--- src/rtl/fe_diag_pkg.sv ---
`default_nettype none
// +----------------------------------------------------------------------------+
// | fe_diag_pkg: command/driver types, FSM states and DS function codes shared |
// | by the front-end diagnostic sequencer, its FIFO and the front-end model.   |
// | Rev 1.0                                                                    |
// +----------------------------------------------------------------------------+
package fe_diag_pkg;

  typedef struct packed {
    logic        write;
    logic [0:6]  func;
    logic [0:35] data;
  } tFeDiagCmd;

  typedef struct packed {
    logic        driving;
    logic [0:35] data;
  } tEBUSdriver;

  typedef enum logic [2:0] {
    ST_IDLE    = 3'd0,
    ST_SETUP   = 3'd1,
    ST_STROBE  = 3'd2,
    ST_SETTLE  = 3'd3,
    ST_CAPTURE = 3'd4,
    ST_RELEASE = 3'd5
  } tFeDiagState;

  localparam logic [0:6] DS_WR_CRAM  = 7'o033;
  localparam logic [0:6] DS_WR_APR   = 7'o070;
  localparam logic [0:6] DS_RD_EDP   = 7'o100;
  localparam logic [0:6] DS_RD_CRAM0 = 7'o101;
  localparam logic [0:6] DS_RD_CRAM1 = 7'o102;

  function automatic int max3(input int a, input int b, input int c);
    int m;
    m = (a > b) ? a : b;
    return (m > c) ? m : c;
  endfunction

endpackage
`default_nettype wire

--- src/rtl/fe_diag_fifo.sv ---
`default_nettype none
// +----------------------------------------------------------------------------+
// | fe_diag_fifo: synchronous FIFO of diagnostic commands with full/empty/count|
// | Rev 1.0                                                                    |
// +----------------------------------------------------------------------------+
module fe_diag_fifo
  import fe_diag_pkg::*;
#(
  parameter int DEPTH = 4
) (
  input  logic                       clk,
  input  logic                       reset,
  input  logic                       push,
  input  tFeDiagCmd                  push_cmd,
  input  logic                       pop,
  output tFeDiagCmd                  head,
  output logic                       full,
  output logic                       empty,
  output logic [$clog2(DEPTH):0]     count
);

  localparam int AW = $clog2(DEPTH);

  tFeDiagCmd         mem_q [DEPTH];
  logic [AW-1:0]     wr_ptr_q, wr_ptr_d;
  logic [AW-1:0]     rd_ptr_q, rd_ptr_d;
  logic [AW:0]       count_q,  count_d;

  always_comb begin
    wr_ptr_d = wr_ptr_q;
    rd_ptr_d = rd_ptr_q;
    count_d  = count_q;
    if (push) wr_ptr_d = wr_ptr_q + 1'b1;
    if (pop)  rd_ptr_d = rd_ptr_q + 1'b1;
    if (push && !pop)      count_d = count_q + 1'b1;
    else if (!push && pop) count_d = count_q - 1'b1;
  end

  always_ff @(posedge clk) begin
    if (reset) begin
      wr_ptr_q <= '0;
      rd_ptr_q <= '0;
      count_q  <= '0;
    end else begin
      wr_ptr_q <= wr_ptr_d;
      rd_ptr_q <= rd_ptr_d;
      count_q  <= count_d;
    end
  end

  // Payload storage needs no reset; occupancy is tracked by the pointers.
  always_ff @(posedge clk) begin
    if (push) mem_q[wr_ptr_q] <= push_cmd;
  end

  assign head  = mem_q[rd_ptr_q];
  assign count = count_q;
  assign full  = (count_q == (AW+1)'(DEPTH));
  assign empty = (count_q == '0);

endmodule
`default_nettype wire

--- src/rtl/fe_diag_seq.sv ---
`default_nettype none
// +----------------------------------------------------------------------------+
// | fe_diag_seq: queued EBUS diagnostic sequencer (ds/strobe/drive/capture).   |
// | Rev 1.0                                                                    |
// +----------------------------------------------------------------------------+
module fe_diag_seq
  import fe_diag_pkg::*;
#(
  parameter int FIFO_DEPTH    = 4,
  parameter int SETUP_CYCLES  = 1,
  parameter int STROBE_CYCLES = 2,
  parameter int SETTLE_CYCLES = 3
) (
  input  logic        clk,
  input  logic        reset,
  input  logic        cmdValid,
  output logic        cmdReady,
  input  logic        cmdWrite,
  input  logic [0:6]  cmdFunc,
  input  logic [0:35] cmdData,
  output logic        rspValid,
  input  logic        rspReady,
  output logic [0:35] rspData,
  output logic        busy,
  output tEBUSdriver  EBUSdriver,
  input  logic [0:35] ebusData,
  output logic [0:6]  ebusDs,
  output logic        ebusDiagStrobe
);

  localparam int CW = $clog2(max3(SETUP_CYCLES, STROBE_CYCLES, SETTLE_CYCLES) + 1);
  localparam logic [CW-1:0] SETUP_LD  = CW'(SETUP_CYCLES - 1);
  localparam logic [CW-1:0] STROBE_LD = CW'(STROBE_CYCLES - 1);
  localparam logic [CW-1:0] SETTLE_LD = CW'(SETTLE_CYCLES - 1);

  if (SETUP_CYCLES < 1 || STROBE_CYCLES < 1 || SETTLE_CYCLES < 1) begin : g_bad_timing
    $error("fe_diag_seq: SETUP/STROBE/SETTLE_CYCLES must all be >= 1");
  end
  if (FIFO_DEPTH < 2 || (FIFO_DEPTH & (FIFO_DEPTH - 1)) != 0) begin : g_bad_depth
    $error("fe_diag_seq: FIFO_DEPTH must be a power of two >= 2");
  end

  tFeDiagCmd                   fifo_head;
  tFeDiagCmd                   push_cmd;
  logic                        fifo_full, fifo_empty, push, pop;
  logic [$clog2(FIFO_DEPTH):0] fifo_count;

  tFeDiagState      state_q,     state_d;
  logic [CW-1:0]    cnt_q,       cnt_d;
  logic             write_q,     write_d;
  logic [0:6]       ds_q,        ds_d;
  logic             strobe_q,    strobe_d;
  logic             driving_q,   driving_d;
  logic [0:35]      drv_data_q,  drv_data_d;
  logic             rsp_valid_q, rsp_valid_d;
  logic [0:35]      rsp_data_q,  rsp_data_d;

  assign push     = cmdValid && cmdReady;
  assign push_cmd = '{write: cmdWrite, func: cmdFunc, data: cmdData};

  fe_diag_fifo #(.DEPTH(FIFO_DEPTH)) u_fifo (
    .clk      (clk),
    .reset    (reset),
    .push     (push),
    .push_cmd (push_cmd),
    .pop      (pop),
    .head     (fifo_head),
    .full     (fifo_full),
    .empty    (fifo_empty),
    .count    (fifo_count)
  );

  always_comb begin
    state_d     = state_q;
    cnt_d       = cnt_q;
    write_d     = write_q;
    ds_d        = ds_q;
    strobe_d    = strobe_q;
    driving_d   = driving_q;
    drv_data_d  = drv_data_q;
    rsp_data_d  = rsp_data_q;
    rsp_valid_d = rsp_valid_q && !rspReady;
    pop         = 1'b0;
    unique case (state_q)
      ST_IDLE: begin
        if (!fifo_empty) begin
          pop        = 1'b1;
          write_d    = fifo_head.write;
          ds_d       = fifo_head.func;
          driving_d  = fifo_head.write;
          drv_data_d = fifo_head.write ? fifo_head.data : '0;
          cnt_d      = SETUP_LD;
          state_d    = ST_SETUP;
        end
      end
      ST_SETUP: begin
        if (cnt_q != '0) begin
          cnt_d = cnt_q - 1'b1;
        end else if (write_q) begin
          strobe_d = 1'b1;
          cnt_d    = STROBE_LD;
          state_d  = ST_STROBE;
        end else begin
          cnt_d   = SETTLE_LD;
          state_d = ST_SETTLE;
        end
      end
      ST_STROBE: begin
        if (cnt_q != '0) begin
          cnt_d = cnt_q - 1'b1;
        end else begin
          strobe_d   = 1'b0;
          driving_d  = 1'b0;
          drv_data_d = '0;
          ds_d       = '0;
          state_d    = ST_RELEASE;
        end
      end
      ST_SETTLE: begin
        if (cnt_q != '0) cnt_d = cnt_q - 1'b1;
        else             state_d = ST_CAPTURE;
      end
      ST_CAPTURE: begin
        // A capture in the same cycle as a consumer take keeps rspValid high.
        if (!rsp_valid_q || rspReady) begin
          rsp_data_d  = ebusData;
          rsp_valid_d = 1'b1;
          ds_d        = '0;
          state_d     = ST_RELEASE;
        end
      end
      ST_RELEASE: begin
        state_d = ST_IDLE;
      end
      default: begin
        ds_d       = '0;
        strobe_d   = 1'b0;
        driving_d  = 1'b0;
        drv_data_d = '0;
        state_d    = ST_IDLE;
      end
    endcase
  end

  always_ff @(posedge clk) begin
    if (reset) begin
      state_q     <= ST_IDLE;
      cnt_q       <= '0;
      write_q     <= 1'b0;
      ds_q        <= '0;
      strobe_q    <= 1'b0;
      driving_q   <= 1'b0;
      drv_data_q  <= '0;
      rsp_valid_q <= 1'b0;
      rsp_data_q  <= '0;
    end else begin
      state_q     <= state_d;
      cnt_q       <= cnt_d;
      write_q     <= write_d;
      ds_q        <= ds_d;
      strobe_q    <= strobe_d;
      driving_q   <= driving_d;
      drv_data_q  <= drv_data_d;
      rsp_valid_q <= rsp_valid_d;
      rsp_data_q  <= rsp_data_d;
    end
  end

  assign cmdReady           = !fifo_full;
  assign busy               = (state_q != ST_IDLE) || (fifo_count != '0);
  assign rspValid           = rsp_valid_q;
  assign rspData            = rsp_data_q;
  assign ebusDs             = ds_q;
  assign ebusDiagStrobe     = strobe_q;
  assign EBUSdriver.driving = driving_q;
  assign EBUSdriver.data    = drv_data_q;

endmodule
`default_nettype wire

--- config.mk ---
export PLATFORM = ihp-sg13g2
export DESIGN_NAME = fe_diag_seq
export DESIGN_NICKNAME = d
export VERILOG_FILES = /design/src/rtl/fe_diag_pkg.sv /design/src/rtl/fe_diag_fifo.sv /design/src/rtl/fe_diag_seq.sv
export SDC_FILE = /design/constraint.sdc
export NUM_CORES = 1
export LEC_CHECK = 0
export ABC_AREA = 1
export BUFFER_PORTS_ARGS = -buffer_cell sg13g2_buf_2
export CORE_AREA = 18 18 228 231
export CTS_CLUSTER_SIZE = 6
export DETAILED_ROUTE_END_ITERATION = 8
export DIE_AREA = 0 0 246 249
export PLACE_DENSITY_LB_ADDON = 0.05
export SYNTH_ARGS = -nofsm -noshare
export SYNTH_HDL_FRONTEND = slang
export SYNTH_SLANG_ARGS = --single-unit
--- constraint.sdc ---
create_clock -name clk -period 1.4 [get_ports clk]
set_clock_uncertainty 0.05 [all_clocks]
set_input_delay 0.35 -clock clk [delete_from_list [all_inputs] [get_ports clk]]
set_output_delay 0.35 -clock clk [all_outputs]
set_load 0.01 [all_outputs]
==> flow_results.xml, run 1 <==
<?xml version="1.0" encoding="UTF-8"?>
<metrics>
  <group name="run_status">
    <metric name="run_status" unit="">finished, final reports clean</metric>
  </group>
  <group name="global_route">
    <metric name="gr-total-overflow" unit="">0</metric>
    <metric name="largest_net_degree_at_the_start_of_global_routing" unit="">9</metric>
    <metric name="grt_usage" unit="">0.0939</metric>
    <metric name="first_global_vias" unit="">10900</metric>
    <metric name="grt_first_pass_wirelength" unit="µm">69400</metric>
    <metric name="antenna_violations_before_repair" unit="">0</metric>
  </group>
  <group name="clock_network">
    <metric name="clock_buffer_depth" unit="">3</metric>
    <metric name="h-tree-depth" unit="">3</metric>
    <metric name="cts.sink_count" unit="">273</metric>
    <metric name="root_buffer" unit="">buf_8</metric>
    <metric name="worstSkewPairLatency" unit="ns">0.31</metric>
    <metric name="cts-hold-fix-buffers" unit="">0</metric>
    <metric name="cts_made_buffers" unit="">55</metric>
    <metric name="clock_slew_at_reported_path_ffs" unit="ns">0.02</metric>
    <metric name="cts_tree" unit="">built</metric>
  </group>
  <group name="timing">
    <metric name="final_period_minus_worst_setup_slack" unit="ns">1.30</metric>
    <metric name="number_of_max_fanout_violations_in_the_final_report" unit="">0</metric>
    <metric name="final-hold-violation-count" unit="">0</metric>
    <metric name="finalCritPeriodShare" unit="">0.928</metric>
    <metric name="setup-violations-final" unit="">0</metric>
    <metric name="timing.slew.headroom" unit="">0.896</metric>
    <metric name="fmax" unit="GHz">0.770</metric>
    <metric name="timing_worst_slew_pin_value" unit="ns">0.260</metric>
    <metric name="grt_setup_unrepaired" unit="">true</metric>
    <metric name="sum_of_negative_setup_slack" unit="ns">0</metric>
    <metric name="timing.final.max_slew_violations" unit="">0</metric>
  </group>
  <group name="drt">
    <metric name="topRoutingLayerUsed" unit="">Metal4</metric>
    <metric name="wl_metal3" unit="µm">18300</metric>
    <metric name="routed_wl" unit="µm">43800</metric>
    <metric name="wire_per_inst" unit="µm">21.7</metric>
    <metric name="via_count" unit="">10500</metric>
    <metric name="detail_route.iter0.violations" unit="">505</metric>
    <metric name="dr_wl_metal4" unit="µm">816</metric>
    <metric name="ant_nets" unit="">0</metric>
    <metric name="drt-pass1-iter-count" unit="">5</metric>
    <metric name="wirelength_metal2" unit="µm">24700</metric>
    <metric name="via_density" unit="">5.22</metric>
    <metric name="drc" unit="">0</metric>
  </group>
  <group name="finish">
    <metric name="area.growth.synth_to_final" unit="%">25.4</metric>
    <metric name="n_antenna_cell" unit="">0</metric>
    <metric name="filler_cell_count" unit="">2219</metric>
    <metric name="final_cell_count_no_fill" unit="">2013</metric>
    <metric name="final_common_cell" unit="">nand2_1</metric>
    <metric name="final_layout_size_suffix_gt1_frac" unit="">0.190</metric>
    <metric name="layout.nets" unit="">2096</metric>
    <metric name="mostFrequentLayoutCells" unit="">nand2_1, o21ai_1, tiehi, dfrbpq_1, buf_2</metric>
  </group>
  <group name="synth">
    <metric name="post_synth_num_cell_types" unit="">25</metric>
    <metric name="mappedNetlistArea" unit="mm²">0.0238</metric>
    <metric name="post_synth_inst_count" unit="">1438</metric>
    <metric name="yosysWarnings" unit="">1</metric>
    <metric name="synth.ff_latch_count" unit="">273</metric>
    <metric name="synth_area_per_cell" unit="µm²">16.6</metric>
    <metric name="portion_of_the_post_synthesis_area_used_by_sequential_elements" unit="">0.561</metric>
  </group>
  <group name="floorplanning">
    <metric name="dieArea" unit="mm²">0.0613</metric>
    <metric name="num_rows" unit="">56</metric>
    <metric name="fp.dieH" unit="µm">249</metric>
    <metric name="taps" unit="">0</metric>
    <metric name="effective_utilization_at_floorplan" unit="">0.537</metric>
    <metric name="fp.dieW" unit="µm">246</metric>
    <metric name="core" unit="mm²">0.0444</metric>
    <metric name="design.portCount" unit="">168</metric>
  </group>
  <group name="worst_setup_path">
    <metric name="timing.critical_path.from" unit="">state_q[0]</metric>
    <metric name="critical_path_buf_inv_count" unit="">1</metric>
    <metric name="timing.critical_path.to" unit="">busy</metric>
    <metric name="critical_path.endpoint_type" unit="">primary output</metric>
    <metric name="timing.critical_path.from_type" unit="">register</metric>
    <metric name="path_depth" unit="">3</metric>
    <metric name="timing.critical_path.cells" unit="">nor3_2 -&gt; nand2_2 -&gt; buf_2</metric>
    <metric name="worst_ep_arrival_time" unit="ns">0.90</metric>
    <metric name="r2r_slack" unit="ns">0.11</metric>
    <metric name="worstSetupPathType" unit="">register to primary output</metric>
    <metric name="worst_path_dominant_cell_family" unit="">simple AND/OR/NAND/NOR gates</metric>
    <metric name="crit-reg2reg-capture" unit="">drv_data_q[17]</metric>
    <metric name="regToRegStartpoint" unit="">state_q[0]</metric>
    <metric name="worst_r2r_path_depth" unit="">8</metric>
    <metric name="timing.critical_path.required" unit="ns">1.00</metric>
    <metric name="cpPeakStageDelay" unit="ns">0.24</metric>
    <metric name="critical_path.slowest_cell" unit="">dfrbpq_1</metric>
    <metric name="path_max_fanout" unit="">6</metric>
  </group>
  <group name="worst_hold_path">
    <metric name="timing.hold.worst.start" unit="">ebusData[12]</metric>
    <metric name="worst_hold_path_type" unit="">primary input to register</metric>
  </group>
  <group name="placed_design">
    <metric name="globalplace.congestion" unit="">0.539</metric>
    <metric name="post-dp-hpwl" unit="µm">34000</metric>
    <metric name="dp_cells" unit="">1949</metric>
    <metric name="port_buffers" unit="">167</metric>
  </group>
  <group name="pwr">
    <metric name="cellLeakagePower" unit="µW">1.10</metric>
    <metric name="vdd_drop_max" unit="V">0.0293</metric>
    <metric name="pwr_density_cell" unit="mW/mm²">928</metric>
  </group>
  <group name="run">
    <metric name="cap_viol_max_count" unit="">0</metric>
  </group>
</metrics>
worst reg2reg max path, stage delays in order (launching register included):
cell and delay [ns]:
dfrbpq_1 0.24, nor3_2 0.15, buf_1 0.11, nand2_2 0.08, nor2_2 0.12, buf_8 0.12, buf_2 0.15, nand2_2 0.07
a21oi_2 0.07
metal layers:
layer | GRT usage | up-vias
Metal1 | - | 5747
Metal4 | 0 | 0
Metal3 | 0.142 | 135
Metal5 | 0 | -
Metal2 | 0.246 | 4625
area by class of cell:
type,count,area (µm²),area share
inverter,118,655,0.0219
tie,273,1980,0.0663
multi-input combinational,946,8230,0.275
timing repair buffer,345,3230,0.108
sequential,273,13400,0.448
clock buffer,58,2410,0.0808
synthesized netlist by cell type, drive strengths merged:
master / number / area share
buf: 99 / 0.065
o21ai: 290 / 0.11
nor3: 10 / 0.0044
dlygate4sd1: 1 / 0.00061
and2: 1 / 0.00038
tiehi: 1 / 0.00030
nand3: 61 / 0.023
dfrbpq: 273 / 0.56
nor2: 59 / 0.019
nand2: 337 / 0.11
nor2b: 11 / 0.0043
inv: 118 / 0.027
a21oi: 85 / 0.039
nand2b: 92 / 0.035
cells by family (layout without fill, tap and decap cells):
| kind of cell | count (synthesis) | in the layout | share of synthesized area |
|---|---|---|---|
| buf+inv | 218 | 521 | 0.0936 |
| compound gates | 375 | 375 | 0.150 |
| other cells | 1 | 273 | 0.000305 |
| simple gates | 571 | 571 | 0.195 |
| flops | 273 | 273 | 0.561 |
per-stage QoR:
step	utilization	hold slack [ns]	instance area (µm²)	setup WS, ns	total power, µW
global route	0.673	0.161	29900	-0.0112	29000
CTS	0.671	0.163	29800	0.0260	27800
detailed placement	0.617	0.229	27400	0.0254	19800
floorplan	-	0.215	25800	0.305	18400
global placement	0.617	0.224	27400	0.0788	19700
finish	0.673	0.196	29900	0.101	27700
state kept, by name (all words and copies together) (netlist names), named ones only:
| signal | count |
|---|---|
| u_fifo.rd_ptr_q | 2 |
| u_fifo.count | 3 |
| u_fifo.mem_q | 176 |
| state_q | 3 |
| u_fifo.wr_ptr_q | 2 |
| driving_q | 1 |
| drv_data_q | 36 |
| ebusDs | 7 |
| rspData | 36 |
| ebusDiagStrobe | 1 |
| rspValid | 1 |
| write_q | 1 |
| cnt_q | 2 |
timing repair:
item | 4_1_cts | 5_1_grt
gates resized for setup | 0 | 6
setup endpoints to repair | 0 | 19
hold endpoints to repair | 0 | 0
setup buffers | 0 | 6
worst min-delay path by stage:
stage | slack [ns] | cells past startpoint | endpoint
floorplan | 0.21 | 2 | u_fifo.mem_q[1][0]
global placement | 0.22 | 2 | rspData[20]
detailed placement | 0.23 | 2 | u_fifo.mem_q[1][0]
CTS | 0.16 | 3 | rspData[0]
global route | 0.16 | 3 | rspData[0]
finish | 0.20 | 3 | rspData[12]
power by group:
group | internal (µW) | switching (µW) | total [µW]
clock network | 5470 | 2470 | 7940
registers | 13300 | 696 | 14000
logic | 2390 | 3450 | 5840
total | 21100 | 6610 | 27700
No activity file was read; power rests on OpenSTA's default activity.
==> run 2, diff against run 1 <==
Settings changed: PLACE_DENSITY set to 0.74, PLACE_DENSITY_LB_ADDON 0.05 to unset.
==> run 2 against run 1 <==
Net effect: sequential power is essentially flat; utilization about the same; first-iteration DRC count increased by 0.99%; die area unchanged; sequential share of layout area barely moved; routed wire length rose by 2.1%; global-route usage up 0.15 points; critical path depth did not move; highest routed layer unchanged.
==> flow_results.xml, run 2 (synthesized netlist as in run 1, its figures left out) <==
<?xml version="1.0" encoding="UTF-8"?>
<metrics>
  <group name="finish">
    <metric name="layout.nets" unit="">2092</metric>
    <metric name="n_antenna_cell" unit="">0</metric>
    <metric name="finalInstanceArea" unit="mm²">0.0299</metric>
    <metric name="mostFrequentLayoutCells" unit="">nand2_1, o21ai_1, tiehi, dfrbpq_1, buf_2</metric>
    <metric name="largest_register" unit="">u_fifo.mem_q</metric>
    <metric name="final_common_cell" unit="">nand2_1</metric>
    <metric name="filler_cell_count" unit="">2204</metric>
    <metric name="final_layout_size_suffix_gt1_frac" unit="">0.187</metric>
    <metric name="largest_register_ffs" unit="">176</metric>
    <metric name="area.growth.synth_to_final" unit="%">25.3</metric>
  </group>
  <group name="drt">
    <metric name="via_density" unit="">5.24</metric>
    <metric name="via_count" unit="">10500</metric>
    <metric name="drc" unit="">0</metric>
    <metric name="dr_wl_metal4" unit="µm">1220</metric>
    <metric name="wirelength_metal2" unit="µm">24500</metric>
    <metric name="ant_nets" unit="">0</metric>
    <metric name="wl_metal3" unit="µm">19000</metric>
    <metric name="detail_route.iter0.violations" unit="">510</metric>
    <metric name="routed_wl" unit="µm">44700</metric>
    <metric name="wire_per_inst" unit="µm">22.2</metric>
    <metric name="drt-pass1-iter-count" unit="">5</metric>
  </group>
  <group name="worst_setup_path">
    <metric name="path_max_fanout" unit="">6</metric>
    <metric name="timing.critical_path.cells" unit="">nor3_2 -&gt; nand2_2 -&gt; buf_2</metric>
    <metric name="critical_path.endpoint_type" unit="">primary output</metric>
    <metric name="cpPeakStageDelay" unit="ns">0.23</metric>
    <metric name="worst_ep_arrival_time" unit="ns">0.93</metric>
    <metric name="critical_path_buf_inv_count" unit="">1</metric>
    <metric name="worst_path_dominant_cell_family" unit="">simple AND/OR/NAND/NOR gates</metric>
    <metric name="critical_path.slowest_cell" unit="">dfrbpq_1</metric>
    <metric name="timing.critical_path.from_type" unit="">register</metric>
    <metric name="worstSetupPathType" unit="">register to primary output</metric>
    <metric name="timing.critical_path.required" unit="ns">1.00</metric>
  </group>
  <group name="clock_network">
    <metric name="worstSkewPairLatency" unit="ns">0.31</metric>
    <metric name="cts_tree" unit="">built</metric>
    <metric name="h-tree-depth" unit="">3</metric>
    <metric name="cts_made_buffers" unit="">55</metric>
    <metric name="clock_buffer_depth" unit="">3</metric>
    <metric name="cts.sink_count" unit="">273</metric>
    <metric name="cts-hold-fix-buffers" unit="">0</metric>
    <metric name="root_buffer" unit="">buf_8</metric>
    <metric name="clock_slew_at_reported_path_ffs" unit="ns">0.03</metric>
  </group>
  <group name="pwr">
    <metric name="vdd_drop_max" unit="V">0.0583</metric>
    <metric name="cellLeakagePower" unit="µW">1.10</metric>
    <metric name="pwr_density_cell" unit="mW/mm²">933</metric>
    <metric name="total_power_of_the_final_layout" unit="µW">27800</metric>
  </group>
  <group name="timing">
    <metric name="hold-worst-slack" unit="ns">0.184</metric>
    <metric name="final-hold-violation-count" unit="">0</metric>
    <metric name="setup-violations-final" unit="">0</metric>
    <metric name="final_period_minus_worst_setup_slack" unit="ns">1.33</metric>
    <metric name="timing_worst_slew_pin_value" unit="ns">0.248</metric>
    <metric name="sum_of_negative_setup_slack" unit="ns">0</metric>
    <metric name="timing.slew.headroom" unit="">0.901</metric>
    <metric name="finalCritPeriodShare" unit="">0.949</metric>
    <metric name="timing.final.max_slew_violations" unit="">0</metric>
    <metric name="number_of_max_fanout_violations_in_the_final_report" unit="">0</metric>
    <metric name="fmax" unit="GHz">0.753</metric>
    <metric name="final_critical_path_setup_slack" unit="ns">0.0712</metric>
  </group>
  <group name="global_route">
    <metric name="first_global_vias" unit="">10800</metric>
    <metric name="grt_first_pass_wirelength" unit="µm">70200</metric>
    <metric name="grt_usage" unit="">0.0954</metric>
    <metric name="antenna_violations_before_repair" unit="">0</metric>
    <metric name="largest_net_degree_at_the_start_of_global_routing" unit="">9</metric>
    <metric name="gr-total-overflow" unit="">0</metric>
  </group>
  <group name="placed_design">
    <metric name="detailedPlace.worstSlack" unit="ns">-0.0285</metric>
    <metric name="placed_cell_area" unit="mm²">0.0274</metric>
    <metric name="globalplace.congestion" unit="">0.558</metric>
    <metric name="post-dp-hpwl" unit="µm">34500</metric>
    <metric name="port_buffers" unit="">167</metric>
  </group>
  <group name="floorplanning">
    <metric name="effective_utilization_at_floorplan" unit="">0.537</metric>
    <metric name="taps" unit="">0</metric>
    <metric name="fp.dieH" unit="µm">249</metric>
    <metric name="num_rows" unit="">56</metric>
    <metric name="core" unit="mm²">0.0444</metric>
    <metric name="dieArea" unit="mm²">0.0613</metric>
    <metric name="fp.dieW" unit="µm">246</metric>
    <metric name="design.portCount" unit="">168</metric>
  </group>
  <group name="worst_hold_path">
    <metric name="worst_hold_path_type" unit="">primary input to register</metric>
  </group>
  <group name="run_status">
    <metric name="run_status" unit="">finished, final reports clean</metric>
  </group>
  <group name="run">
    <metric name="cap_viol_max_count" unit="">0</metric>
  </group>
</metrics>
-- run 2: per-layer routing --
metal,vias to the layer above,track usage,part of all wire
Metal5,-,0,0
Metal1,5742,-,-
Metal4,0,0,0.027
Metal2,4570,0.244,0.55
Metal3,221,0.148,0.42
-- run 2: metrics by stage --
stage | cells | util
finish | 2009 | 0.672
global route | 2009 | 0.672
CTS | 2004 | 0.671
detailed placement | 1946 | 0.616
global placement | 1945 | 0.616
floorplan | 1710 | -
-- run 2: layout make-up --
type	count	area [µm²]	share of cell area
clock buffer	58	2410	0.0808
inverter	118	655	0.0219
multi-input combinational	946	8230	0.276
sequential	273	13400	0.448
tie	273	1980	0.0664
timing repair buffer	341	3200	0.107
-- run 2: worst register-to-register path: stages, from the launching register on --
cell	delay, ns
dfrbpq_1	0.22
nor2_2	0.14
nand2_2	0.09
nand2_2	0.08
nor2_2	0.06
nand2_2	0.06
buf_4	0.13
buf_1	0.19
nand2_1	0.09
o21ai_1	0.06
-- run 2: power breakdown --
part | total, µW | internal (µW) | switching [µW]
logic | 5910 | 2440 | 3470
registers | 14000 | 13300 | 717
clock network | 7950 | 5470 | 2480
total | 27800 | 21200 | 6670
-- run 2: path summary, 6_finish.rpt --
kind | start | endpoint | slack [ns] | cells past startpoint
worst max-delay path | state_q[0] | busy | 0.07 | 3
worst min-delay path | reset | driving_q | 0.18 | 2
worst max register to register | u_fifo.count[0] | u_fifo.mem_q[1][15] | 0.09 | 9
worst min register to register | rspData[14] | rspData[14] | 0.23 | 2
-- run 2: what timing repair did --
| item | CTS | global route |
|---|---|---|
| gates resized for setup | 1 | 8 |
| setup endpoints to repair | 1 | 61 |
| setup buffers | 0 | 5 |
| endpoints found under the hold margin | 0 | 0 |
| pin swaps | 0 | 4 |
==> run 3, diff against run 2 <==
==> constraint.sdc (replaced) <==
create_clock -name clk -period 1.4 [get_ports clk]
set_clock_uncertainty 0.05 [all_clocks]
set_input_delay 0.28 -clock clk [delete_from_list [all_inputs] [get_ports clk]]
set_output_delay 0.28 -clock clk [all_outputs]
set_load 0.01 [all_outputs]
==> run 3 against run 2 <==
Net effect: combinational power fell by 2%; cell count fell by 0.50%; register-to-register slack hardly changed; global-route usage is 0.13 points higher; largest power group unchanged; highest routed layer is now Metal5.
==> flow_results.xml, run 3 (synthesized netlist as in run 1, its figures left out) <==
<?xml version="1.0" encoding="UTF-8"?>
<metrics>
  <group name="run_status">
    <metric name="run_status" unit="">finished, final reports clean</metric>
  </group>
  <group name="timing">
    <metric name="timing.slew.headroom" unit="">0.892</metric>
    <metric name="setup-violations-final" unit="">0</metric>
    <metric name="timing.final.max_slew_violations" unit="">0</metric>
    <metric name="fmax" unit="GHz">0.771</metric>
    <metric name="finalCritPeriodShare" unit="">0.926</metric>
    <metric name="hold-worst-slack" unit="ns">0.118</metric>
    <metric name="final_period_minus_worst_setup_slack" unit="ns">1.30</metric>
    <metric name="final_critical_path_setup_slack" unit="ns">0.103</metric>
    <metric name="timing_worst_slew_pin_value" unit="ns">0.272</metric>
    <metric name="grt_setup_unrepaired" unit="">true</metric>
    <metric name="final-hold-violation-count" unit="">0</metric>
    <metric name="number_of_max_fanout_violations_in_the_final_report" unit="">0</metric>
  </group>
  <group name="floorplanning">
    <metric name="core" unit="mm²">0.0444</metric>
    <metric name="num_rows" unit="">56</metric>
    <metric name="effective_utilization_at_floorplan" unit="">0.537</metric>
    <metric name="fp.dieH" unit="µm">249</metric>
    <metric name="fp.dieW" unit="µm">246</metric>
    <metric name="taps" unit="">0</metric>
    <metric name="dieArea" unit="mm²">0.0613</metric>
    <metric name="design.portCount" unit="">168</metric>
  </group>
  <group name="placed_design">
    <metric name="post-dp-hpwl" unit="µm">35000</metric>
    <metric name="dp_cells" unit="">1938</metric>
    <metric name="detailedPlace.worstSlack" unit="ns">0.0935</metric>
    <metric name="globalplace.congestion" unit="">0.564</metric>
    <metric name="port_buffers" unit="">167</metric>
  </group>
  <group name="worst_hold_path">
    <metric name="worst_hold_path_type" unit="">primary input to register</metric>
  </group>
  <group name="finish">
    <metric name="largest_register" unit="">u_fifo.mem_q</metric>
    <metric name="area.growth.synth_to_final" unit="%">24.2</metric>
    <metric name="final_cell_count_no_fill" unit="">1999</metric>
    <metric name="final_core_utilization" unit="">0.667</metric>
    <metric name="mostFrequentLayoutCells" unit="">nand2_1, o21ai_1, dfrbpq_1, tiehi, buf_2</metric>
    <metric name="final_common_cell" unit="">nand2_1</metric>
    <metric name="n_antenna_cell" unit="">0</metric>
    <metric name="largest_register_ffs" unit="">176</metric>
    <metric name="final_layout_size_suffix_gt1_frac" unit="">0.181</metric>
    <metric name="layout.nets" unit="">2082</metric>
  </group>
  <group name="worst_setup_path">
    <metric name="critical_path.endpoint_type" unit="">register</metric>
    <metric name="timing.critical_path.required" unit="ns">1.54</metric>
    <metric name="timing.critical_path.from_type" unit="">register</metric>
    <metric name="worst_ep_arrival_time" unit="ns">1.44</metric>
    <metric name="path_max_fanout" unit="">8</metric>
    <metric name="worstSetupPathType" unit="">register to register</metric>
  </group>
  <group name="drt">
    <metric name="detail_route.iter0.violations" unit="">507</metric>
    <metric name="routed_wl" unit="µm">45200</metric>
    <metric name="drt-pass1-iter-count" unit="">4</metric>
    <metric name="wl_metal3" unit="µm">19700</metric>
    <metric name="via_density" unit="">5.28</metric>
    <metric name="ant_nets" unit="">0</metric>
    <metric name="topRoutingLayerUsed" unit="">Metal5</metric>
    <metric name="drc" unit="">0</metric>
    <metric name="dr_wl_metal4" unit="µm">898</metric>
    <metric name="wirelength_metal2" unit="µm">24600</metric>
    <metric name="wire_per_inst" unit="µm">22.6</metric>
    <metric name="via_count" unit="">10500</metric>
  </group>
  <group name="clock_network">
    <metric name="cts_tree" unit="">built</metric>
    <metric name="cts.sink_count" unit="">273</metric>
    <metric name="clock_buffer_depth" unit="">3</metric>
    <metric name="clock_slew_at_reported_path_ffs" unit="ns">0.02</metric>
    <metric name="cts_made_buffers" unit="">55</metric>
    <metric name="root_buffer" unit="">buf_8</metric>
    <metric name="h-tree-depth" unit="">3</metric>
    <metric name="worstSkewPairLatency" unit="ns">0.31</metric>
  </group>
  <group name="global_route">
    <metric name="gr-total-overflow" unit="">0</metric>
    <metric name="first_global_vias" unit="">10900</metric>
    <metric name="grt_first_pass_wirelength" unit="µm">71200</metric>
    <metric name="grt_usage" unit="">0.0967</metric>
    <metric name="largest_net_degree_at_the_start_of_global_routing" unit="">9</metric>
    <metric name="antenna_violations_before_repair" unit="">0</metric>
  </group>
  <group name="pwr">
    <metric name="cellLeakagePower" unit="µW">1.12</metric>
    <metric name="vdd_drop_max" unit="V">0.0159</metric>
    <metric name="total_power_of_the_final_layout" unit="µW">27700</metric>
    <metric name="pwr_density_cell" unit="mW/mm²">937</metric>
  </group>
  <group name="run">
    <metric name="cap_viol_max_count" unit="">0</metric>
  </group>
</metrics>
-- run 3: cell type report --
type,count,area (µm²)
clock buffer,58,2410
fill,2183,14800
timing repair buffer,331,2950
inverter,118,655
sequential,273,13400
multi-input combinational,946,8220
tie,273,1980
-- run 3: routing by layer --
layer	vias up	global-route usage
Metal4	4	0.000431
Metal5	-	0
Metal3	172	0.153
Metal2	4653	0.243
Metal1	5716	-
-- run 3: what timing repair did --
| action | in CTS | in global routing |
|---|---|---|
| setup endpoints to repair | 0 | 37 |
| setup buffers | 0 | 3 |
| resized for setup | 0 | 9 |
| hold buffers | 0 | 0 |
-- run 3: per-stage QoR --
step / setup TNS [ns] / cell area (µm²)
2_1_floorplan: 0 / 25800
3_3_place_gp: 0 / 27100
3_5_place_dp: 0 / 27100
4_1_cts: 0 / 29600
5_1_grt: -0.000238 / 29600
6_report: 0 / 29600
-- run 3: worst max-delay path, cell delays in order (launching register included) --
cell,delay [ns]
dfrbpq_1,0.26
buf_4,0.18
buf_8,0.10
buf_1,0.16
o21ai_1,0.11
o21ai_1,0.16
nand2_2,0.08
a21oi_2,0.07
-- run 3: worst paths after layout --
check                                         start  cells after the start  slack (ns)                   to
worst max-delay path                       register                      7        0.10       drv_data_q[27]
worst min-delay path                   ebusData[22]                      3        0.12          rspData[22]
worst min register to register  u_fifo.mem_q[0][23]                      2        0.23  u_fifo.mem_q[0][23]
worst max register to register             register                      7        0.10       drv_data_q[27]
-- run 3: report_power, final --
part	internal (µW)	switching [µW]	total (µW)
clock network	5470	2500	7970
logic	2320	3450	5770
registers	13300	722	14000
